--- src/rtl/riscv_pkg.sv ---
// Shared RISC-V front-end definitions: widths, fetch FSM states and the canonical NOP.
package riscv_pkg;

  localparam int unsigned XLEN = 64;
  localparam int unsigned ILEN = 32;

  localparam logic [ILEN-1:0] NOP = 32'h0000_0013;

  typedef enum logic [1:0] {
    RUN   = 2'd0,
    HOLD  = 2'd1,
    FAULT = 2'd2
  } fetch_state_e;

endpackage

--- src/rtl/instruction_fetch_if.sv ---
// Instruction-memory read channel between the fetch stage (master) and memory (slave).
interface instruction_fetch_if #(
  parameter int unsigned XLEN = riscv_pkg::XLEN
) ();

  logic                       IMem_Req;
  logic [XLEN-1:0]            IMem_Addr;
  logic                       IMem_Ready;
  logic [riscv_pkg::ILEN-1:0] IMem_Data;

  modport master (
    output IMem_Req,
    output IMem_Addr,
    input  IMem_Ready,
    input  IMem_Data
  );

  modport slave (
    input  IMem_Req,
    input  IMem_Addr,
    output IMem_Ready,
    output IMem_Data
  );

endinterface

--- src/rtl/pc_register.sv ---
// Program counter with sequential +4 advance and branch redirect; redirect wins.
module pc_register #(
  parameter int unsigned     XLEN     = 64,
  parameter logic [XLEN-1:0] RESET_PC = '0
) (
  input  logic            clk,
  input  logic            reset,
  input  logic            advance_i,
  input  logic            redirect_i,
  input  logic [XLEN-1:0] target_i,
  output logic [XLEN-1:0] pc_o
);

  logic [XLEN-1:0] pc_q;
  logic [XLEN-1:0] pc_d;

  // Addition wraps naturally at 2^XLEN.
  always_comb begin
    pc_d = pc_q;
    if (redirect_i) begin
      pc_d = target_i;
    end else if (advance_i) begin
      pc_d = pc_q + XLEN'(4);
    end
  end

  always_ff @(posedge clk) begin
    if (reset) begin
      pc_q <= RESET_PC;
    end else begin
      pc_q <= pc_d;
    end
  end

  assign pc_o = pc_q;

endmodule

--- src/rtl/instruction_fetch.sv ---
// Single-stage instruction fetch: issues reads at PC, registers the returned word for IF_ID,
// holds under Stall, redirects on taken branches and traps on misaligned targets.
module instruction_fetch #(
  parameter int unsigned     XLEN     = 64,
  parameter logic [XLEN-1:0] RESET_PC = '0
) (
  input  logic                       clk,
  input  logic                       reset,
  input  logic                       Stall,
  input  logic                       Branch_Taken,
  input  logic [XLEN-1:0]            Branch_Target,
  instruction_fetch_if.master        imem,
  output logic [XLEN-1:0]            PC_Out,
  output logic [riscv_pkg::ILEN-1:0] Instruction,
  output logic                       Fetch_Valid,
  output logic                       Fetch_Fault
);

  import riscv_pkg::*;

  fetch_state_e    state_q;
  logic            valid_q;
  logic            fault_q;
  logic [XLEN-1:0] pc_out_q;
  logic [ILEN-1:0] instr_q;
  logic [XLEN-1:0] pc;

  logic misaligned_c;
  logic req_c;
  logic xfer_c;
  logic redirect_c;
  logic advance_c;

  // A new word may only be requested when the output slot is free or being drained.
  assign misaligned_c = (Branch_Target[1:0] != 2'b00);
  assign req_c        = !reset && (state_q == RUN) && (!valid_q || !Stall);
  assign xfer_c       = req_c && imem.IMem_Ready;
  assign redirect_c   = Branch_Taken && !misaligned_c && (state_q != FAULT);
  assign advance_c    = xfer_c && !Branch_Taken;

  pc_register #(
    .XLEN     (XLEN),
    .RESET_PC (RESET_PC)
  ) u_pc_register (
    .clk        (clk),
    .reset      (reset),
    .advance_i  (advance_c),
    .redirect_i (redirect_c),
    .target_i   (Branch_Target),
    .pc_o       (pc)
  );

  always_ff @(posedge clk) begin
    if (reset) begin
      state_q  <= RUN;
      valid_q  <= 1'b0;
      fault_q  <= 1'b0;
      pc_out_q <= '0;
      instr_q  <= '0;
    end else begin
      case (state_q)
        RUN, HOLD: begin
          if (Branch_Taken) begin
            // Branch flushes the slot and discards any same-cycle response.
            valid_q <= 1'b0;
            if (misaligned_c) begin
              fault_q <= 1'b1;
              state_q <= FAULT;
            end else begin
              state_q <= RUN;
            end
          end else if (state_q == HOLD) begin
            if (!Stall) begin
              valid_q <= 1'b0;
              state_q <= RUN;
            end
          end else if (xfer_c) begin
            instr_q  <= imem.IMem_Data;
            pc_out_q <= pc;
            valid_q  <= 1'b1;
          end else if (valid_q && Stall) begin
            state_q <= HOLD;
          end else begin
            valid_q <= 1'b0;
          end
        end
        FAULT: begin
          valid_q <= 1'b0;
        end
        default: begin
          valid_q <= 1'b0;
          state_q <= RUN;
        end
      endcase
    end
  end

  assign imem.IMem_Req  = req_c;
  assign imem.IMem_Addr = pc;
  assign PC_Out         = pc_out_q;
  assign Instruction    = instr_q;
  assign Fetch_Valid    = valid_q;
  assign Fetch_Fault    = fault_q;

endmodule

--- src/flat_wrapper.sv ---
// flat-port wrapper written by rule: the top's interface ports become plain ports
module instruction_fetch_flat import riscv_pkg::*;
#(
  parameter int unsigned     XLEN     = 64,
  parameter logic [XLEN-1:0] RESET_PC = '0
)
  (clk, reset, Stall, Branch_Taken, Branch_Target, PC_Out, Instruction, Fetch_Valid, Fetch_Fault, imem_IMem_Req, imem_IMem_Addr, imem_IMem_Ready, imem_IMem_Data);
  instruction_fetch_if #(.XLEN(XLEN)) imem_i ();
  input  logic clk;
  input  logic reset;
  input  logic Stall;
  input  logic Branch_Taken;
  input  logic [XLEN-1:0] Branch_Target;
  output logic [XLEN-1:0] PC_Out;
  output logic [riscv_pkg::ILEN-1:0] Instruction;
  output logic Fetch_Valid;
  output logic Fetch_Fault;
  output wire logic [$bits(imem_i.IMem_Req)-1:0] imem_IMem_Req;
  output wire logic [$bits(imem_i.IMem_Addr)-1:0] imem_IMem_Addr;
  input wire logic [$bits(imem_i.IMem_Ready)-1:0] imem_IMem_Ready;
  input wire logic [$bits(imem_i.IMem_Data)-1:0] imem_IMem_Data;
  assign imem_IMem_Req = imem_i.IMem_Req;
  assign imem_IMem_Addr = imem_i.IMem_Addr;
  assign imem_i.IMem_Ready = imem_IMem_Ready;
  assign imem_i.IMem_Data = imem_IMem_Data;
  instruction_fetch #(.XLEN(XLEN), .RESET_PC(RESET_PC)) u_core (.clk(clk), .reset(reset), .Stall(Stall), .Branch_Taken(Branch_Taken), .Branch_Target(Branch_Target), .imem(imem_i), .PC_Out(PC_Out), .Instruction(Instruction), .Fetch_Valid(Fetch_Valid), .Fetch_Fault(Fetch_Fault));
endmodule
--- config.mk ---
export PLATFORM = ihp-sg13g2
export DESIGN_NAME = instruction_fetch_flat
export DESIGN_NICKNAME = d
export VERILOG_FILES = /design/src/rtl/riscv_pkg.sv /design/src/rtl/instruction_fetch_if.sv /design/src/rtl/pc_register.sv /design/src/rtl/instruction_fetch.sv /design/src/flat_wrapper.sv
export SDC_FILE = /design/constraint.sdc
export NUM_CORES = 1
export LEC_CHECK = 0
export ABC_AREA = 1
export BUFFER_PORTS_ARGS = -buffer_cell sg13g2_buf_2
export CAP_MARGIN = 20
export CORE_MARGIN = 20
export CORE_UTILIZATION = 50
export DETAILED_ROUTE_END_ITERATION = 12
export GPL_ROUTABILITY_DRIVEN = 0
export PLACE_DENSITY = 0.79
export SYNTH_ARGS = -nofsm -noshare
export SYNTH_HDL_FRONTEND = slang
export SYNTH_SLANG_ARGS = --single-unit
--- constraint.sdc ---
create_clock -name clk -period 6.9 [get_ports clk]
set_clock_uncertainty 0.1 [all_clocks]
set_input_delay 1.035 -clock clk [delete_from_list [all_inputs] [get_ports clk]]
set_output_delay 1.035 -clock clk [all_outputs]
set_load 0.005 [all_outputs]
--- ihp-sg13g2_excerpts/config.mk ---
# From ihp-sg13g2/config.mk (excerpt)
# A value set with ?= is a default, which the design's own settings replace.
export DONT_USE_CELLS += \
sg13g2_lgcp_1 \
sg13g2_sighold \
sg13g2_slgcp_1 \
sg13g2_dfrbp_2
export IO_PLACER_V ?= Metal2
export IO_PLACER_H ?= Metal3
export MIN_ROUTING_LAYER    ?= Metal2
export MAX_ROUTING_LAYER    ?= Metal5
--- ihp-sg13g2_excerpts/tech.lef ---
# From ihp-sg13g2/lef/sg13g2_tech.lef (excerpt)
LAYER Metal1
  TYPE ROUTING ;
  DIRECTION HORIZONTAL ;
  PITCH 0.42 ;
  WIDTH 0.16 ;
END Metal1
LAYER Metal2
  TYPE ROUTING ;
  DIRECTION VERTICAL ;
  PITCH 0.48 ;
  WIDTH 0.20 ;
END Metal2
LAYER Metal3
  TYPE ROUTING ;
  DIRECTION HORIZONTAL ;
  PITCH 0.42 ;
  WIDTH 0.20 ;
END Metal3
LAYER Metal4
  TYPE ROUTING ;
  DIRECTION VERTICAL ;
  PITCH 0.48 ;
  WIDTH 0.20 ;
END Metal4
LAYER Metal5
  TYPE ROUTING ;
  DIRECTION HORIZONTAL ;
  PITCH 0.42 ;
  WIDTH 0.20 ;
END Metal5
# From ihp-sg13g2/lef/sg13g2_stdcell.lef (excerpt)
SITE CoreSite
  CLASS CORE ;
  SIZE 0.48 BY 3.78 ;
END CoreSite
--- ihp-sg13g2_excerpts/setRC.tcl ---
# From ihp-sg13g2/setRC.tcl (excerpt)
# kohm/um and pF/um, for estimates until the routed wires are extracted.
set_layer_rc -layer Metal2 -resistance 2.53519E-03 -capacitance 1.69121E-04
set_layer_rc -layer Metal3 -resistance 1.54329E-03 -capacitance 1.82832E-04
set_layer_rc -layer Metal4 -resistance 6.31424E-04 -capacitance 1.66454E-04
set_layer_rc -layer Metal5 -resistance 6.84051E-04 -capacitance 8.57431E-05
set_wire_rc -signal -resistance 2.07259E-03 -capacitance 1.73072E-04
set_wire_rc -clock -resistance 2.48603E-03 -capacitance 1.44812E-04
--- ihp-sg13g2_excerpts/cells.lib ---
/* Excerpt of the cell library that the flow read, with its values unchanged. Cells: for some kinds
   of gate, the type with the most instances after synthesis of the first run. It also covers part
   of the worst setup path after layout of the first run. Delay tables are given for some arcs of
   that path. The other tables are samples, cut to their first index points. Other cells, attributes
   and tables are omitted. */
/* ihp-sg13g2/lib/sg13g2_stdcell_typ_1p20V_25C.lib */
library (sg13g2_stdcell_typ_1p20V_25C) {
  delay_model : table_lookup;
  capacitive_load_unit (1,pf);
  leakage_power_unit : "1pW";
  time_unit : "1ns";
  voltage_unit : "1V";
  nom_temperature : 25;
  nom_voltage : 1.2;
  operating_conditions (sg13g2_stdcell_typ_1p20V_25C) {
    process : 1;
    temperature : 25;
    voltage : 1.2;
  }
  power_lut_template (POWER_7x7ds1) {
    variable_1 : input_transition_time;
    variable_2 : total_output_net_capacitance;
  }
  lu_table_template (TIMING_DELAY_7x7ds1) {
    variable_1 : input_net_transition;
    variable_2 : total_output_net_capacitance;
  }
  power_lut_template (passive_POWER_7x1ds1) {
    variable_1 : input_transition_time;
  }
  cell (sg13g2_a21oi_1) {
    area : 9.072;
    cell_leakage_power : 114.477;
    pin (Y) {
      direction : "output";
      function : "!((A1*A2)+B1)";
      internal_power () {
        related_pin : "B1";
        rise_power (POWER_7x7ds1) {
          index_1 ("0.0186, 0.0966, 0.174");
          index_2 ("0.001, 0.0234, 0.039");
          values ( \
            "0.00220478, 0.00264468, 0.0026041", \
            "0.00214634, 0.00240001, 0.00244723", \
            "0.00229774, 0.00232475, 0.00238325" \
          );
        }
      }
    }
    pin (A1) {
      direction : "input";
      capacitance : 0.00301392;
    }
    pin (A2) {
      direction : "input";
      capacitance : 0.00304949;
    }
    pin (B1) {
      direction : "input";
      capacitance : 0.00287829;
    }
  }
  cell (sg13g2_a21oi_2) {
    area : 14.5152;
    pin (Y) {
      direction : "output";
      function : "!((A1*A2)+B1)";
      timing () {
        related_pin : "A2";
        timing_sense : negative_unate;
        timing_type : combinational;
        cell_rise (TIMING_DELAY_7x7ds1) {
          index_1 ("0.0186, 0.0966, 0.174, 0.3294, 0.6408, 1.263, 2.5074");
          index_2 ("0.001, 0.0468, 0.078, 0.1296, 0.216, 0.36, 0.6");
          values ( \
            "0.0509954, 0.185723, 0.276053, 0.425305, 0.674506, 1.09062, 1.78287", \
            "0.0785486, 0.218856, 0.309313, 0.458601, 0.708429, 1.12431, 1.81796", \
            "0.0945351, 0.246691, 0.338073, 0.487466, 0.737381, 1.15398, 1.84574", \
            "0.115043, 0.29586, 0.39299, 0.545452, 0.796008, 1.21197, 1.90491", \
            "0.139365, 0.374467, 0.487033, 0.653668, 0.913164, 1.33236, 2.02566", \
            "0.166534, 0.485578, 0.62723, 0.82579, 1.11708, 1.55978, 2.26214", \
            "0.203125, 0.633946, 0.824522, 1.08217, 1.43557, 1.9471, 2.70491" \
          );
        }
      }
    }
    pin (A1) {
      direction : "input";
      capacitance : 0.00581304;
    }
    pin (A2) {
      direction : "input";
      capacitance : 0.00608028;
    }
    pin (B1) {
      direction : "input";
      capacitance : 0.00564011;
    }
  }
  cell (sg13g2_dfrbpq_1) {
    area : 48.9888;
    cell_leakage_power : 510.516;
    pin (Q) {
      direction : "output";
      function : "IQ";
    }
    pin (CLK) {
      direction : "input";
      capacitance : 0.00276968;
      internal_power () {
        rise_power (passive_POWER_7x1ds1) {
          index_1 ("0.0186, 0.0966, 0.174");
          values ( \
            "0.0110468, 0.0106605, 0.0106869" \
          );
        }
      }
    }
    pin (D) {
      direction : "input";
      capacitance : 0.00141962;
    }
    pin (RESET_B) {
      direction : "input";
      capacitance : 0.00508666;
    }
    ff (IQ,IQN) {
      clear : "RESET_B'";
      clocked_on : "CLK";
      next_state : "D";
    }
  }
  cell (sg13g2_inv_1) {
    area : 5.4432;
    cell_leakage_power : 63.0032;
    pin (Y) {
      direction : "output";
      function : "!(A)";
    }
    pin (A) {
      direction : "input";
      capacitance : 0.00286745;
    }
  }
  cell (sg13g2_nand2_1) {
    area : 7.2576;
    cell_leakage_power : 81.2456;
    pin (Y) {
      direction : "output";
      function : "!(A*B)";
    }
    pin (A) {
      direction : "input";
      capacitance : 0.00288593;
    }
    pin (B) {
      direction : "input";
      capacitance : 0.00297812;
    }
  }
  cell (sg13g2_nand2_2) {
    area : 10.8864;
    pin (Y) {
      direction : "output";
      function : "!(A*B)";
      timing () {
        related_pin : "A";
        timing_sense : negative_unate;
        timing_type : combinational;
        cell_fall (TIMING_DELAY_7x7ds1) {
          index_1 ("0.0186, 0.0966, 0.174, 0.3294, 0.6408, 1.263, 2.5074");
          index_2 ("0.001, 0.0468, 0.078, 0.1296, 0.216, 0.36, 0.6");
          values ( \
            "0.027759, 0.128487, 0.194985, 0.3049, 0.488909, 0.795165, 1.30555", \
            "0.0486642, 0.169885, 0.237191, 0.347275, 0.531201, 0.837848, 1.34838", \
            "0.0604594, 0.205843, 0.277278, 0.388975, 0.572965, 0.879277, 1.39052", \
            "0.0763355, 0.262417, 0.345925, 0.467489, 0.655471, 0.962134, 1.4726", \
            "0.099341, 0.346731, 0.452737, 0.598365, 0.809961, 1.12933, 1.64114", \
            "0.131764, 0.467953, 0.607116, 0.796369, 1.05556, 1.42464, 1.97195", \
            "0.178595, 0.631576, 0.82412, 1.07624, 1.41814, 1.88283, 2.53313" \
          );
        }
      }
    }
    pin (A) {
      direction : "input";
      capacitance : 0.00559162;
    }
    pin (B) {
      direction : "input";
      capacitance : 0.00571313;
    }
  }
  cell (sg13g2_nor3_2) {
    area : 16.3296;
    pin (Y) {
      direction : "output";
      function : "!(A+B+C)";
      timing () {
        related_pin : "C";
        timing_sense : negative_unate;
        timing_type : combinational;
        cell_rise (TIMING_DELAY_7x7ds1) {
          index_1 ("0.0186, 0.0966, 0.174, 0.3294, 0.6408, 1.263, 2.5074");
          index_2 ("0.001, 0.0468, 0.078, 0.1296, 0.216, 0.36, 0.6");
          values ( \
            "0.0462979, 0.253526, 0.390759, 0.617562, 0.997037, 1.62928, 2.68308", \
            "0.0695274, 0.282839, 0.420789, 0.648393, 1.02916, 1.66096, 2.71514", \
            "0.0837911, 0.313448, 0.451341, 0.678827, 1.05892, 1.69223, 2.74592", \
            "0.103388, 0.372808, 0.514885, 0.74282, 1.1224, 1.75539, 2.80949", \
            "0.131708, 0.469908, 0.631673, 0.872589, 1.25616, 1.88833, 2.94145", \
            "0.171893, 0.606864, 0.806901, 1.08925, 1.50625, 2.1514, 3.20189", \
            "0.229713, 0.794729, 1.05377, 1.40776, 1.91268, 2.63493, 3.73142" \
          );
        }
      }
    }
    pin (A) {
      direction : "input";
      capacitance : 0.00575969;
    }
    pin (B) {
      direction : "input";
      capacitance : 0.0057518;
    }
    pin (C) {
      direction : "input";
      capacitance : 0.00557185;
    }
  }
  cell (sg13g2_o21ai_1) {
    area : 9.072;
    cell_leakage_power : 126.64;
    pin (Y) {
      direction : "output";
      function : "!((A1+A2)*B1)";
    }
    pin (A1) {
      direction : "input";
      capacitance : 0.00337155;
    }
    pin (A2) {
      direction : "input";
      capacitance : 0.0033406;
    }
    pin (B1) {
      direction : "input";
      capacitance : 0.00320963;
    }
  }
}
# After elaboration in Yosys (flattened, before gate mapping)
# Cells that the tools add are included.
# word_totals
reg_bits,164
output_inout_bits,163
in_bits,101
wordCells,54
# op_classes
mux,13
n_reduce_logical,22
eq_ne,8
addsub,1
bitwise,4
# ops
cell,count
$mux 64,2
$add 64x3->64 const B,1
$mux 2,6
$ne 4x4->1 const B,2
$reduce_and 4->1,2
$logic_and 1x1->1,7
$logic_not 1->1,5
$mux 1,4
$ne 2x2->1 const B,2
$ne 4x2->1 const B,1
$not 1->1,4
$pmux 2 s2,1
$reduce_bool 2->1,2
$ne 3x1->1 const B,1
$reduce_and 3->1,1
$reduce_or 3->1,1
$eq 2x1->1 const B,1
$eq 2x2->1 const B,1
$logic_not 2->1,1
$reduce_and 2->1,1
$reduce_or 2->1,1
$logic_or 1x1->1,1

# Logic depth before layout (Yosys ltp)
# Gate-level depths: netlist of the first run.
# depth
depth_word,8
ltp_mapped,19
ltp_nobuf,18

# Hierarchy
# Synthesis of the first run repeated with hierarchy kept, for this count alone.
# hier_totals
hier_cells,1171
area_unflattened_um2,16797.3
# by_module_without_submodules
mod,area_per_inst_um2,cells_per_inst,n_inst
instruction_fetch,9703.4,649,1
pc_register,7093.9,522,1

# Worst setup path after synthesis of the first run
# Ideal clock, no wire load.
# synth_path
path_type,register to register
from,reg u_core.u_pc_register.pc_q[2] (netlist: u_core.u_pc_register.pc_o[2])
to,reg u_core.u_pc_register.pc_q[57] (netlist: u_core.u_pc_register.pc_o[57])
setup_time_ps,122
required_time_ps,6678
t_arrival_ps,2469
synth_period_minus_slack_ps,2691
stages_incl_launch_ff,19
path_buffers,1
setup_slack_ps,4209
path_cell_list,dfrbpq_1 -> nand2_2 -> nor3_2 -> nand4_1 -> nor3_2 -> nand4_1 -> nor3_2 -> nand4_1 -> nor3_2 -> nand4_1 -> buf_4 -> nor3_2 -> nand2_2 -> nor2_2 -> nand2_2 -> nor3_2 -> nand3_1 -> nand2b_1 -> a21oi_2
# synth_between
elab_chain_len,3
# synth_rtl
item,line_no,text
"start, declared",pc_register.sv:14,logic [XLEN-1:0] pc_q;
"start signal, assigned",pc_register.sv:31,pc_q <= pc_d;
$add 64x3->64,pc_register.sv:23,pc_d = pc_q + XLEN'(4);
$mux 64,pc_register.sv:22,end else if (advance_i) begin
$mux 64,pc_register.sv:20,if (redirect_i) begin
# Every way passes these cells. The select of a mux whose other input is x is not followed.
# A chain may end at the register's enable or synchronous reset.

# Worst setup path after layout of the first run
# layout_path
from,reg u_core.u_pc_register.pc_q[3] (netlist: u_core.u_pc_register.pc_o[3])
to,reg u_core.u_pc_register.pc_q[57] (netlist: u_core.u_pc_register.pc_o[57])
# Same word-level chain as after synthesis.

# Cells and area after synthesis of the first run, for the excerpt's cell types
# synth_cells_by_type
lib_cell,count,total_area_um2
a21oi_1,164,1487.8
dfrbpq_1,160,7838.2
inv_1,128,696.7
o21ai_1,114,1034.2
nand2_1,62,450.0
nor3_2,6,98.0
a21oi_2,3,43.5
nand2_2,3,32.7
types not in the excerpt (24),271,2628.9
all cells,911,14310.0

# Cell delays on the worst setup path of the routed design of the first run
# With extracted wires. A load is pins plus wire; the timer also models wire resistance, so a delay can differ from the table's value at that load.
# layout_launch
path_type,register to register
launch_clock_arrival_ns,0.3681
# layout_arcs
lib_cell,arc,edge_in_out,wire_delay_in_ns,input_slew_ns,fanout,load_cap_pF,cell_delay_ns,t_out_ns
dfrbpq_1,CLK to Q,rise to rise,0.0000,0.0264,5,0.0284,0.2390,0.6071
nand2_2,B to Y,rise to fall,0.0005,0.1210,3,0.0181,0.1058,0.7134
nor3_2,C to Y,fall to rise,0.0002,0.0798,5,0.0315,0.2054,0.9190
nand4_1,A to Y,rise to fall,0.0004,0.2273,3,0.0179,0.2710,1.1904
nor3_2,C to Y,fall to rise,0.0003,0.2471,2,0.0087,0.1348,1.3255
nand4_1,A to Y,rise to fall,0.0001,0.1192,4,0.0214,0.2624,1.5880
nor3_2,C to Y,fall to rise,0.0001,0.2654,3,0.0164,0.1802,1.7682
nand4_1,A to Y,rise to fall,0.0003,0.1628,4,0.0233,0.2970,2.0656
nor3_2,C to Y,fall to rise,0.0005,0.2855,4,0.0155,0.1794,2.2454
nand4_1,A to Y,rise to fall,0.0001,0.1604,6,0.0305,0.3526,2.5982
nor3_2,C to Y,fall to rise,0.0008,0.3582,5,0.0242,0.2452,2.8442
nand2_2,A to Y,rise to fall,0.0004,0.2230,4,0.0201,0.1314,2.9760
nor2_2,B to Y,fall to rise,0.0001,0.1018,3,0.0137,0.0992,3.0752
nand2_2,A to Y,rise to fall,0.0001,0.0833,4,0.0212,0.0970,3.1723
nor3_2,C to Y,fall to rise,0.0003,0.0816,7,0.0337,0.2164,3.3890
nand3_1,A to Y,rise to fall,0.0005,0.2407,2,0.0082,0.1540,3.5436
nand2b_1,A_N to Y,fall to fall,0.0001,0.1211,1,0.0086,0.1342,3.6778
a21oi_2,A2 to Y,fall to rise,0.0001,0.0654,1,0.0024,0.0717,3.7496
# layout_path_end
t_arrival_ns,3.7497
required_time_ns,7.0475
setup_slack_ns,3.2978

==> results of run 1 <==
## report_power, final
group	switching, mW	internal [mW]	total [mW]
sequential	0.0192	1.31	1.33
combinational	0.0853	0.0599	0.145
clock	0.306	0.687	0.993
total	0.410	2.05	2.47
## sequential cells by signal, indices dropped and copies added, names as in the netlist
name / flops
u_core.state_q: 2
u_core.u_pc_register.pc_o: 62
u_core.Instruction: 32
u_core.Fetch_Fault: 1
u_core.Fetch_Valid: 1
u_core.PC_Out: 62
## through the flow
stage / util (%) / setup WS [ns] / std cells / area (µm²)
detailed placement: 63.4 / 3.40 / 1350 / 17800
global placement: 63.4 / 3.58 / 1350 / 17800
floorplan: - / 4.21 / 1073 / 15500
global route: 68.8 / 2.95 / 1399 / 19300
finish: 68.8 / 3.30 / 1399 / 19300
CTS: 68.8 / 3.32 / 1399 / 19300
## worst paths after layout
path / end / start / depth (start not counted) / slack (ns)
worst min register to register: u_core.PC_Out[51] / u_core.PC_Out[51] / 2 / 0.18
worst max-delay path: u_core.u_pc_register.pc_o[57] / u_core.u_pc_register.pc_o[3] / 17 / 3.30
worst min-delay path: u_core.PC_Out[51] / u_core.PC_Out[51] / 2 / 0.18
worst max register to register: u_core.u_pc_register.pc_o[57] / u_core.u_pc_register.pc_o[3] / 17 / 3.30
## cell usage in the layout, fill, tap and decap left out
cell type,count
sg13g2_buf_1,83
sg13g2_xnor2_1,7
sg13g2_nor3_1,14
sg13g2_buf_2,259
sg13g2_a22oi_1,53
sg13g2_buf_8,33
sg13g2_a21oi_1,164
sg13g2_xor2_1,4
sg13g2_nand3b_1,5
sg13g2_nor2_2,1
sg13g2_buf_16,16
sg13g2_dfrbpq_1,160
sg13g2_nand3_1,38
sg13g2_and2_1,2
sg13g2_nand2_2,3
sg13g2_nor2b_2,2
sg13g2_nand2_1,62
sg13g2_o21ai_1,114
sg13g2_a221oi_1,1
sg13g2_nand2b_1,21
sg13g2_nor4_1,5
sg13g2_a21oi_2,3
sg13g2_tielo,4
sg13g2_nor2_1,34
sg13g2_nor3_2,6
sg13g2_nor2b_1,3
sg13g2_or2_1,2
sg13g2_inv_1,128
sg13g2_nand4_1,9
sg13g2_and3_1,1
sg13g2_tiehi,160
sg13g2_inv_2,2
## kinds of logic (layout without fill, tap and decap cells)
logic type / count (synthesis) / in the layout / share of synthesized area, %
and+or+nand+nor: 208 / 208 / 12.7
AOI/OAI and AO/OA: 335 / 335 / 22.0
DFF: 160 / 160 / 54.8
xor gates and xnor gates: 11 / 11 / 1.12
other: 2 / 164 / 0.101
buffers and inverters: 195 / 521 / 9.26
## layer usage
layer | vias to the layer above | part of all wire [%] | global-route usage (%) | wire (µm)
Metal3 | 185 | 43 | 16.5 | 15500
Metal4 | 0 | 3.2 | 0 | 1140
Metal2 | 3532 | 54 | 28.3 | 19400
Metal5 | - | 0 | 0 | 0
Metal1 | 4034 | - | - | -
## worst reg2reg max path: stages (launching register included)
cell and delay (ns):
sg13g2_dfrbpq_1 0.24, sg13g2_nand2_2 0.11, sg13g2_nor3_2 0.21, sg13g2_nand4_1 0.27, sg13g2_nor3_2 0.14, sg13g2_nand4_1 0.26, sg13g2_nor3_2 0.18, sg13g2_nand4_1 0.30
sg13g2_nor3_2 0.18, sg13g2_nand4_1 0.35, sg13g2_nor3_2 0.25, sg13g2_nand2_2 0.13, sg13g2_nor2_2 0.10, sg13g2_nand2_2 0.10, sg13g2_nor3_2 0.22, sg13g2_nand3_1 0.15
sg13g2_nand2b_1 0.13, sg13g2_a21oi_2 0.07
## final cells by class
cell class                 instances  area [µm²]  area share [%]
inverter                         130         711            3.68
multi-input combinational        554        5130            26.6
tie                              164        1190            6.16
sequential                       160        7840            40.5
clock buffer                      49        1500            7.78
timing repair buffer             342        2950            15.3
==> metrics.md, run 1 <==
| Metric | Value |
|---|---|
| Run status | finished, violations left |
| Clock latency of the later-clocked register in the worst-skew pair | about 0.37 ns |
| Total CTS buffers | 49 |
| PostCTS Resize Cnt | 0 |
| Final hold slack | 0.184 ns |
| Detailed Route Iter0 Violations | roughly 410 |
| DRC violations left | 0 |
| Failing checks | max-fanout violations |
| Top cells by count, synth | sg13g2_a21oi_1 (164), sg13g2_dfrbpq_1 (160), sg13g2_inv_1 (128), sg13g2_o21ai_1 (114), sg13g2_nand2_1 (62) |
| Number of hold violations in the final report | 0 |
| Number of iterations in the first detailed-routing pass | 4 |
| Power consumption | ~2.5 mW |
| Biggest cell delay along the critical path | around 0.35 ns |
| Vias in the first global route | between 7000 and 8000 |
| Max Buffers Root-to-Sink | 3 |
| Series of cell instances along the critical path | nand2_2 -> nor3_2 -> nand4_1 -> nor3_2 -> nand4_1 -> nor3_2 -> nand4_1 -> nor3_2 -> nand4_1 -> nor3_2 -> nand2_2 -> nor2_2 -> nand2_2 -> nor3_2 -> nand3_1 -> nand2b_1 -> a21oi_2 |
| Buffer and inverter count on the worst path | 0 |
| Worst slew pin tran | about 0.36 ns |
| Post-route ant nets | 0 |
| Most common cell in the netlist | sg13g2_a21oi_1 |
| Number of pins exceeding their max-slew limit in the final report | 0 |
| Number of fill cells | 1394 |
| Cell row count | 44 |
| Combined area of all synthesized cells | about 14000 µm² |
| CORE AREA | ~28000 µm² |
| HPWL after DPL | 29200 µm |
| CTS Sinks | 160 |
| Kind of critical path | register to register |
| Leakage power | roughly 660 nW |
| Cell type with the largest total area after synthesis | sg13g2_dfrbpq_1 |
| Family with the most delay on the worst path | simple AND/OR/NAND/NOR gates |
| Max FO, Critical Path | 7 |
| Primary flip-flop cell chosen by synthesis mapping | sg13g2_dfrbpq_1 |
| Die W | 209 µm |
| VDD IR max | roughly 3.2 mV |
| Cells after synthesis | between 900 and 1000 |
| Shortest period the worst path allows | roughly 3.6 ns |
| Yosys warns | 1 |
| Number of input and output port buffers inserted | 259 |
| Slowest CP cell | sg13g2_nand4_1 |
| Relative slew slack | between 80% and 90% |
| Initial antenna violation count | 0 |
| Max H-tree Level | 5 |
| Die footprint | approximately 44000 µm² |
| Part of the cycle the worst path needs | a little over half |
| Vertical extent of the die | 209 µm |
| CP Launch Type | register |
| N_diodes | 0 |
| Setup repair after global routing missed its margin | no |
| All-layer global routing usage | roughly 11% |
| Per-instance average area after synthesis | about 16 µm² |
| Detailed-route via count | about 7800 |
| Share of cells above drive strength 1 | around 23% |
| Required arrival time at the worst endpoint | around 7.1 ns |
| Final wirelength | 36100 µm |
| PD cells | 128 nW/µm² |
| Arrival time of the worst setup path | around 3.8 ns |
| Layout area overhead | 35.1% |
| Root Buffer Master | sg13g2_buf_8 |
| Pin count of the biggest net entering global routing | 17 |
| Initial standard-cell utilization of the core | between 50% and 60% |
| Count of state elements after synthesis | 160 |
| Per-cell routed wire length | approximately 26 µm |
| Hold bufs inserted after CTS | 0 |
| Vias per inst | about 5.5 |
| Most used cell along the critical path | sg13g2_nor3_2 |
| Seq/Total Area, Yosys | a little over half |
| Clock slew at reported path FFs | 0.03 ns |
| Gr ovfl total | 0 |
| Number of max-fanout violations in the final report | 1 |
| Top cells by area, synth | sg13g2_dfrbpq_1 (55%), sg13g2_a21oi_1 (10%), sg13g2_o21ai_1 (7.2%) |
| Max Cap Viol | 0 |
| Wire length of the first global-routing pass | approximately 55000 µm |
| Number of ports placed on the die boundary | roughly 260 |
| TritonCTS clock tree | built |
| Tap cell count | 0 |
| Final number of setup-violating endpoints | 0 |
| Number of setup buffers added after CTS | 0 |
| CP Capture Type | register |
| Total negative slack for setup checks | 0 ns |
| Nets | 1502 |
| Number of unique standard cell types used by synthesis | 32 |
| Path class of the lowest-slack min-delay path | register to register |
| Top cell type's share of synthesized area | between 50% and 60% |
| Max Clk Rate | around 280 MHz |
Note: power is estimated with default switching activity, not from simulation.
==> run 2, diff against run 1 <==
--- a/config.mk
+++ b/config.mk
@@ -9,10 +9,10 @@
 export BUFFER_PORTS_ARGS = -buffer_cell sg13g2_buf_2
 export CAP_MARGIN = 20
 export CORE_MARGIN = 20
-export CORE_UTILIZATION = 50
+export CORE_UTILIZATION = 47
 export DETAILED_ROUTE_END_ITERATION = 12
 export GPL_ROUTABILITY_DRIVEN = 0
-export PLACE_DENSITY = 0.79
+export PLACE_DENSITY = 0.78
 export SYNTH_ARGS = -nofsm -noshare
 export SYNTH_HDL_FRONTEND = slang
 export SYNTH_SLANG_ARGS = --single-unit
==> constraint.sdc (replaced) <==
create_clock -name clk -period 3.1 [get_ports clk]
set_clock_uncertainty 0.1 [all_clocks]
set_input_delay 0.465 -clock clk [delete_from_list [all_inputs] [get_ports clk]]
set_output_delay 0.465 -clock clk [all_outputs]
set_load 0.005 [all_outputs]
==> run 2 against run 1 <==
Effect of this change:
- the run still ends with max-fanout violations unresolved
- sequential share of layout area decreased by 0.28 points
- cell count increased by 1.2%
- sequential cell count unchanged
- fmax increased by 23%
- combinational power increased by 130%
- die area increased by 5.1%
- non-clock buffer count increased by 17
- clock power increased by 120%
- core utilization decreased by 3.1 points
- register-to-register slack got worse by 3.1 ns
- global-route usage decreased by 0.41 points
==> metrics.md, run 2 (same netlist as run 1, synthesis figures left out) <==
| Metric | Value |
|---|---|
| Kind of critical path | register to register |
| Buffer and inverter count on the worst path | 4 (+4) |
| Area taken by flip-flops and latches | 7840 µm² (unchanged) |
| Power share of the clock group | 40.3% (about the same) |
| Layout area overhead | 36.0% |
| Max Clk Rate | 342 MHz (+23%) |
| CTS Sinks | 160 (unchanged) |
| Pin count of the biggest net entering global routing | 17 (unchanged) |
| Area used by multi-input combinational logic | 5130 µm² (unchanged) |
| Power consumption | 5.49 mW (+120%) |
| Logic gate share of total power | 6.0% (about the same) |
| CP Capture Type | register |
| Number of input and output port buffers inserted | 259 (unchanged) |
| CP Launch Type | register |
| Most used cell along the critical path | sg13g2_nor3_2 |
| Worst-case hold path end point | u_core.Fetch_Valid |
| Cell row count | 45 (+2.3%) |
| Failing checks | max-fanout violations |
| DRC violations left | 0 (unchanged) |
| Biggest cell delay along the critical path | 0.21 ns (-0.14 ns) |
| Flop2flop setup slack | 0.17 ns (-3.12 ns) |
| Slowest CP cell | sg13g2_dfrbpq_1 |
| Initial standard-cell utilization of the core | 48.3% (-2.6 points) |
| Final wirelength | 36900 µm (+2.2%) |
| Path class of the lowest-slack min-delay path | primary input to register |
| Vias per inst | 5.47 (-1.3%) |
| Final number of setup-violating endpoints | 0 (unchanged) |
| CORE AREA | 29600 µm² (+5.5%) |
| VDD IR max | 6.08 mV (+88%) |
| Family with the most delay on the worst path | simple AND/OR/NAND/NOR gates |
| Required arrival time at the worst endpoint | 3.24 ns (-3.81 ns) |
| HPWL after DPL | 29500 µm (+1.3%) |
| Wire length of the first global-routing pass | 54600 µm (-0.48%) |
| Gr ovfl total | 0 (unchanged) |
| TritonCTS clock tree | built |
| Wire length on Metal3 | 16000 µm (+3.2%) |
| Max Cap Viol | 0 (unchanged) |
| Max Buffers Root-to-Sink | 3 (unchanged) |
| Number of fill cells | 1506 (+8.0%) |
| Final core utilization | 65.7% (-3.1 points) |
| Run status | finished, violations left |
| Post-route ant nets | 0 (unchanged) |
| N_diodes | 0 (unchanged) |
| Net switching power | 0.917 mW (+120%) |
| Die footprint | 46000 µm² (+5.1%) |
| Root Buffer Master | sg13g2_buf_8 |
| PD cells | 282 nW/µm² (+120%) |
| Worst slew pin tran | 0.353 ns (-0.00535 ns) |
| Most frequent standard cell in the layout excluding fill and tap cells | sg13g2_buf_2 |
| Total CTS buffers | 49 (unchanged) |
| Part of the total power dissipated in sequential elements | 53.8% (about the same) |
| Nets | 1519 (+1.1%) |
| Commonest non-fill, non-tap cells in the layout | sg13g2_buf_2 (265), sg13g2_a21oi_1 (164), sg13g2_dfrbpq_1 (160), sg13g2_tiehi (160), sg13g2_inv_1 (128) |
| Number of max-fanout violations in the final report | 1 (unchanged) |
| Max H-tree Level | 5 (unchanged) |
| Part of the cycle the worst path needs | 94.4% (+42 points) |
| R2R Path End | u_core.u_pc_register.pc_o[63] |
| All-layer global routing usage | 10.5% (-0.41 points) |
| Clock slew at reported path FFs | 0.03 ns (about the same) |
| Tap cell count | 0 (unchanged) |
| Number of hold violations in the final report | 0 (unchanged) |
| WL Metal4 | 1170 µm (+2.4%) |
| Series of cell instances along the critical path | inv_2 -> nor3_2 -> nand4_1 -> buf_2 -> nor3_2 -> nand4_1 -> buf_2 -> nor3_2 -> nand4_1 -> nor3_2 -> nand4_1 -> buf_2 -> nor3_2 -> nand2_2 -> nor2_2 -> nand2_2 -> nor3_2 -> nand3_1 -> nor2b_2 -> nor2b_2 -> a21oi_2 |
| Length of routed wiring on Metal2 | 19700 µm (+1.4%) |
| Detailed Route Iter0 Violations | 404 (-2.2%) |
| Final cell count without fillers | 1416 (+1.2%) |
| Number of ports placed on the die boundary | 264 (unchanged) |
| Cell Count Post-Placement | 1357 (+0.52%) |
| Leakage power | 754 nW (+14%) |
| Reg-to-reg critical path startpoint | u_core.u_pc_register.pc_o[4] |
| Share of cells above drive strength 1 | 23.4% (+0.14 points) |
| Fraction of power spent switching nets | 16.7% (+0.052 points) |
| Number of iterations in the first detailed-routing pass | 5 (+1) |
| Cell-internal power | 4.57 mW (+120%) |
| Detailed-route via count | 7745 (-0.077%) |
| Max FO, Critical Path | 6 (-1) |
| Vias in the first global route | 7724 (-1.9%) |
| Clock latency of the later-clocked register in the worst-skew pair | 0.37 ns (about the same) |
| Per-cell routed wire length | 26.0 µm (+1.0%) |
| Relative slew slack | 85.9% (+0.21 points) |
| Initial antenna violation count | 0 (unchanged) |
| Worst Reg2Reg Path Length in Cells | 21 (+4) |
| Shortest period the worst path allows | 2.93 ns (-0.677 ns) |
| Vertical extent of the die | 215 µm (+2.5%) |
| Launch point of the worst hold path | Branch_Taken |
| Arrival time of the worst setup path | 3.07 ns (-0.68 ns) |
| Die W | 215 µm (+2.5%) |
| Cell count of the worst hold path | 2 (unchanged) |
| Number of pins exceeding their max-slew limit in the final report | 0 (unchanged) |
[run 2: timing repair]
| action | 4_1_cts | 5_1_grt |
|---|---|---|
| setup endpoints to repair | 3 | 14 |
| resized for setup | 0 | 0 |
| pin swaps | 1 | 5 |
| hold buffers | 0 | 0 |
| setup buffers | 2 | 8 |
[run 2: cell type report]
type	count	area share [%]
Clock buffer	49	7.73
Timing Repair Buffer	359	15.9
Inverter	130	3.65
Sequential cell	160	40.3
Tie cell	164	6.11
Multi-Input combinational cell	554	26.4
[run 2: routing by layer]
metal	global-route usage, %	part of all wire (%)	vias up
Metal2	26.7	53	3478
Metal1	-	-	4061
Metal5	0	0	-
Metal4	0.0679	3.2	0
Metal3	16.2	43	206
[run 2: worst register-to-register path, stage by stage, from the launching register on]
cell	delay, ns
sg13g2_dfrbpq_1	0.21
sg13g2_inv_2	0.06
sg13g2_nor3_2	0.11
sg13g2_nand4_1	0.10
sg13g2_buf_2	0.12
sg13g2_nor3_2	0.10
sg13g2_nand4_1	0.13
sg13g2_buf_2	0.11
sg13g2_nor3_2	0.11
sg13g2_nand4_1	0.18
sg13g2_nor3_2	0.15
sg13g2_nand4_1	0.14
sg13g2_buf_2	0.12
sg13g2_nor3_2	0.16
sg13g2_nand2_2	0.13
sg13g2_nor2_2	0.10
sg13g2_nand2_2	0.10
sg13g2_nor3_2	0.20
sg13g2_nand3_1	0.19
sg13g2_nor2b_2	0.08
sg13g2_nor2b_2	0.04
sg13g2_a21oi_2	0.05
[run 2: power by group through the flow]
stage | logic [mW] | clock network, mW | registers, mW
2_1_floorplan | 0.158 | 0 | 2.97
6_report | 0.327 | 2.21 | 2.95
4_1_cts | 0.325 | 2.23 | 2.95
3_3_place_gp | 0.317 | 0 | 2.97
3_5_place_dp | 0.322 | 0 | 2.97
5_1_grt | 0.367 | 2.32 | 2.96
[run 2: how the worst max path moves through the flow]
stage	startpoint	endpoint	cells after the start
6_report	u_core.u_pc_register.pc_o[4]	u_core.u_pc_register.pc_o[63]	21
2_1_floorplan	u_core.u_pc_register.pc_o[2]	u_core.u_pc_register.pc_o[57]	18
5_1_grt	u_core.u_pc_register.pc_o[4]	u_core.u_pc_register.pc_o[63]	21
3_3_place_gp	u_core.u_pc_register.pc_o[4]	u_core.u_pc_register.pc_o[63]	18
3_5_place_dp	u_core.u_pc_register.pc_o[4]	u_core.u_pc_register.pc_o[63]	18
4_1_cts	u_core.u_pc_register.pc_o[4]	u_core.u_pc_register.pc_o[63]	19
[run 2: metrics by stage]
step / worst slack [ns] / area [µm²] / hold WS (ns) / TNS, ns
global route: -0.0186 / 19500 / 0.132 / -0.0198
detailed placement: -0.0577 / 17900 / 0.177 / -0.104
global placement: 0.0643 / 17900 / 0.174 / 0
finish: 0.175 / 19500 / 0.152 / 0
floorplan: 0.409 / 15500 / 0.173 / 0
CTS: 0.0301 / 19400 / 0.134 / 0
==> run 3, diff against run 2 <==
--- a/config.mk
+++ b/config.mk
@@ -8,6 +8,7 @@
 export ABC_AREA = 1
 export BUFFER_PORTS_ARGS = -buffer_cell sg13g2_buf_2
 export CAP_MARGIN = 20
+export CORE_ASPECT_RATIO = 1.5
 export CORE_MARGIN = 20
 export CORE_UTILIZATION = 47
 export DETAILED_ROUTE_END_ITERATION = 12
==> run 3 against run 2 <==
Effect of this change:
- the run still ends with max-fanout violations unresolved
- sequential share of layout area fell by 0.20 points
- hold slack improved by 0.0042 ns
- non-clock buffer count is 11 higher
- largest cell class unchanged
==> metrics.md, run 3 (same netlist as run 1, synthesis figures left out) <==
| Metric | Value |
|---|---|
| Max FO, Critical Path | 5 (-1) |
| Relative slew slack | 86.4% (+0.51 points) |
| CTS Sinks | 160 (unchanged) |
| Detailed-route via count | 7823 (+1.0%) |
| Total placed instance area | 17900 µm² (about the same) |
| Family with the most delay on the worst path | simple AND/OR/NAND/NOR gates |
| Vias in the first global route | 7670 (-0.70%) |
| CORE AREA | 29500 µm² (-0.34%) |
| Final core utilization | 66.3% (+0.58 points) |
| Final wirelength | 36500 µm (-0.87%) |
| Detailed Route Iter0 Violations | 544 (+35%) |
| Slowest CP cell | sg13g2_nand4_1 |
| Cell row count | 55 (+22%) |
| Path class of the lowest-slack min-delay path | primary input to register |
| Per-cell routed wire length | 25.6 µm (-1.6%) |
| Required arrival time at the worst endpoint | 3.23 ns (about the same) |
| Root Buffer Master | sg13g2_buf_8 |
| Die W | 182 µm (-15%) |
| Failing checks | max-fanout violations |
| Clock latency of the later-clocked register in the worst-skew pair | 0.36 ns (about the same) |
| Leakage power | 737 nW (-2.3%) |
| Layout area overhead | 36.8% |
| Max H-tree Level | 5 (unchanged) |
| N_diodes | 0 (unchanged) |
| Final number of setup-violating endpoints | 0 (unchanged) |
| TritonCTS clock tree | built |
| Kind of critical path | register to register |
| Most used cell along the critical path | sg13g2_nor3_2 |
| Clock slew at reported path FFs | 0.03 ns (about the same) |
| All-layer global routing usage | 10.2% (-0.25 points) |
| Max Clk Rate | 331 MHz (-3.2%) |
| Cell Count Post-Placement | 1356 (-0.074%) |
| HPWL after DPL | 29100 µm (-1.6%) |
| Run status | finished, violations left |
| Pin count of the biggest net entering global routing | 17 (unchanged) |
| CP Capture Type | register |
| Vias per inst | 5.48 (+0.23%) |
| Number of input and output port buffers inserted | 259 (unchanged) |
| Commonest non-fill, non-tap cells in the layout | sg13g2_buf_2 (263), sg13g2_a21oi_1 (164), sg13g2_tiehi (160) |
| Setup Slack @ Placement | -0.188 ns (-0.130 ns) |
| Share of cells above drive strength 1 | 23.5% (+0.17 points) |
| Part of the cycle the worst path needs | 97.5% (+3.1 points) |
| Number of hold violations in the final report | 0 (unchanged) |
| Setup repair after global routing missed its margin | yes |
| Max Buffers Root-to-Sink | 3 (unchanged) |
| Hold bufs inserted after CTS | 0 (unchanged) |
| VDD IR max | 5.90 mV (-2.9%) |
| Number of iterations in the first detailed-routing pass | 5 (unchanged) |
| Worst slew pin tran | 0.340 ns (-0.0127 ns) |
| Tap cell count | 0 (unchanged) |
| Initial standard-cell utilization of the core | 48.5% (+0.16 points) |
| Number of pins exceeding their max-slew limit in the final report | 0 (unchanged) |
| PD cells | 281 nW/µm² (-0.25%) |
| Most frequent standard cell in the layout excluding fill and tap cells | sg13g2_buf_2 |
| Vertical extent of the die | 254 µm (+18%) |
| Die footprint | 46300 µm² (+0.63%) |
| Post-Layout Inst Area | 19600 µm² (+0.55%) |
| Arrival time of the worst setup path | 3.15 ns (+0.08 ns) |
| Post-route ant nets | 0 (unchanged) |
| Number of max-fanout violations in the final report | 1 (unchanged) |
| Number of ports placed on the die boundary | 264 (unchanged) |
| Nets | 1530 (+0.72%) |
| Wire length of the first global-routing pass | 53800 µm (-1.5%) |
| Total CTS buffers | 49 (unchanged) |
| Biggest cell delay along the critical path | 0.20 ns (about the same) |
| Buffer and inverter count on the worst path | 3 (-1) |
| Post-route setup slack | 0.0772 ns (-0.0973 ns) |
| CP Launch Type | register |
| Shortest period the worst path allows | 3.02 ns (+0.0973 ns) |
| Gr ovfl total | 0 (unchanged) |
| Series of cell instances along the critical path | nand2_2 -> nor3_2 -> nand4_1 -> buf_2 -> nor3_2 -> nand4_1 -> nor3_2 -> nand4_1 -> buf_4 -> nor3_2 -> nand4_1 -> nor3_2 -> nand2_2 -> nor2_2 -> nand2_2 -> buf_1 -> nor2_1 -> nand2b_1 -> a21oi_1 -> o21ai_1 -> a21oi_1 |
| DRC violations left | 0 (unchanged) |
| Max Cap Viol | 0 (unchanged) |
| Final cell count without fillers | 1427 (+0.78%) |
| Initial antenna violation count | 0 (unchanged) |
[run 3: changes by cell type in the layout (fill, tap and decap cells not counted), moves of 2 or more]
cell,before,now
sg13g2_nor3_2,6,8
sg13g2_buf_1,94,106
sg13g2_nor3_1,14,12
sg13g2_buf_2,265,263
sg13g2_dfrbpq_2,0,2
sg13g2_dfrbpq_1,160,158
[run 3: metrics by stage]
step	total power, mW	setup TNS, ns	hold slack (ns)
finish	5.51	0	0.156
global route	5.66	-0.826	0.130
CTS	5.52	0	0.138
detailed placement	3.29	-1.12	0.178
global placement	3.29	0	0.174
floorplan	3.13	0	0.173
[run 3: where the power goes]
part           switching [mW]  internal [mW]  total (mW)
clock network           0.702           1.53        2.23
logic                   0.191          0.135       0.326
registers              0.0410           2.91        2.95
[run 3: worst reg2reg max path, stage by stage, from the launching register on]
cell	delay [ns]
sg13g2_dfrbpq_1	0.18
sg13g2_nand2_2	0.07
sg13g2_nor3_2	0.14
sg13g2_nand4_1	0.13
sg13g2_buf_2	0.12
sg13g2_nor3_2	0.13
sg13g2_nand4_1	0.18
sg13g2_nor3_2	0.16
sg13g2_nand4_1	0.12
sg13g2_buf_4	0.11
sg13g2_nor3_2	0.13
sg13g2_nand4_1	0.20
sg13g2_nor3_2	0.20
sg13g2_nand2_2	0.11
sg13g2_nor2_2	0.11
sg13g2_nand2_2	0.09
sg13g2_buf_1	0.09
sg13g2_nor2_1	0.11
sg13g2_nand2b_1	0.11
sg13g2_a21oi_1	0.10
sg13g2_o21ai_1	0.10
sg13g2_a21oi_1	0.10
[run 3: area by class of cell]
cell class                 count  area (µm²)
multi-input combinational    554        5150
timing repair buffer         370        3170
sequential                   160        7840
fill                        1511        9970
inverter                     130         713
clock buffer                  49        1500
tie                          164        1190
[run 3: repair_timing]
item,4_1_cts,5_1_grt
pin swaps,4,18
setup endpoints to repair,12,13
resized for setup,0,6
setup buffers,5,18
[run 3: per-layer routing]
| layer | track usage, % | vias to the layer above | wire length [µm] |
|---|---|---|---|
| Metal1 | - | 4088 | - |
| Metal2 | 26.4 | 3541 | 19400 |
| Metal3 | 15.5 | 194 | 15900 |
| Metal4 | 0.0960 | 0 | 1240 |
| Metal5 | 0 | - | 0 |
[run 3: final timing paths]
kind | start | depth (start not counted) | end | slack [ns]
worst min register to register | u_core.Instruction[27] | 2 | u_core.Instruction[27] | 0.18
worst max register to register | u_core.u_pc_register.pc_o[2] | 21 | u_core.u_pc_register.pc_o[53] | 0.08
worst min-delay path | Branch_Taken | 2 | u_core.Fetch_Valid | 0.16
worst max-delay path | u_core.u_pc_register.pc_o[2] | 21 | u_core.u_pc_register.pc_o[53] | 0.08
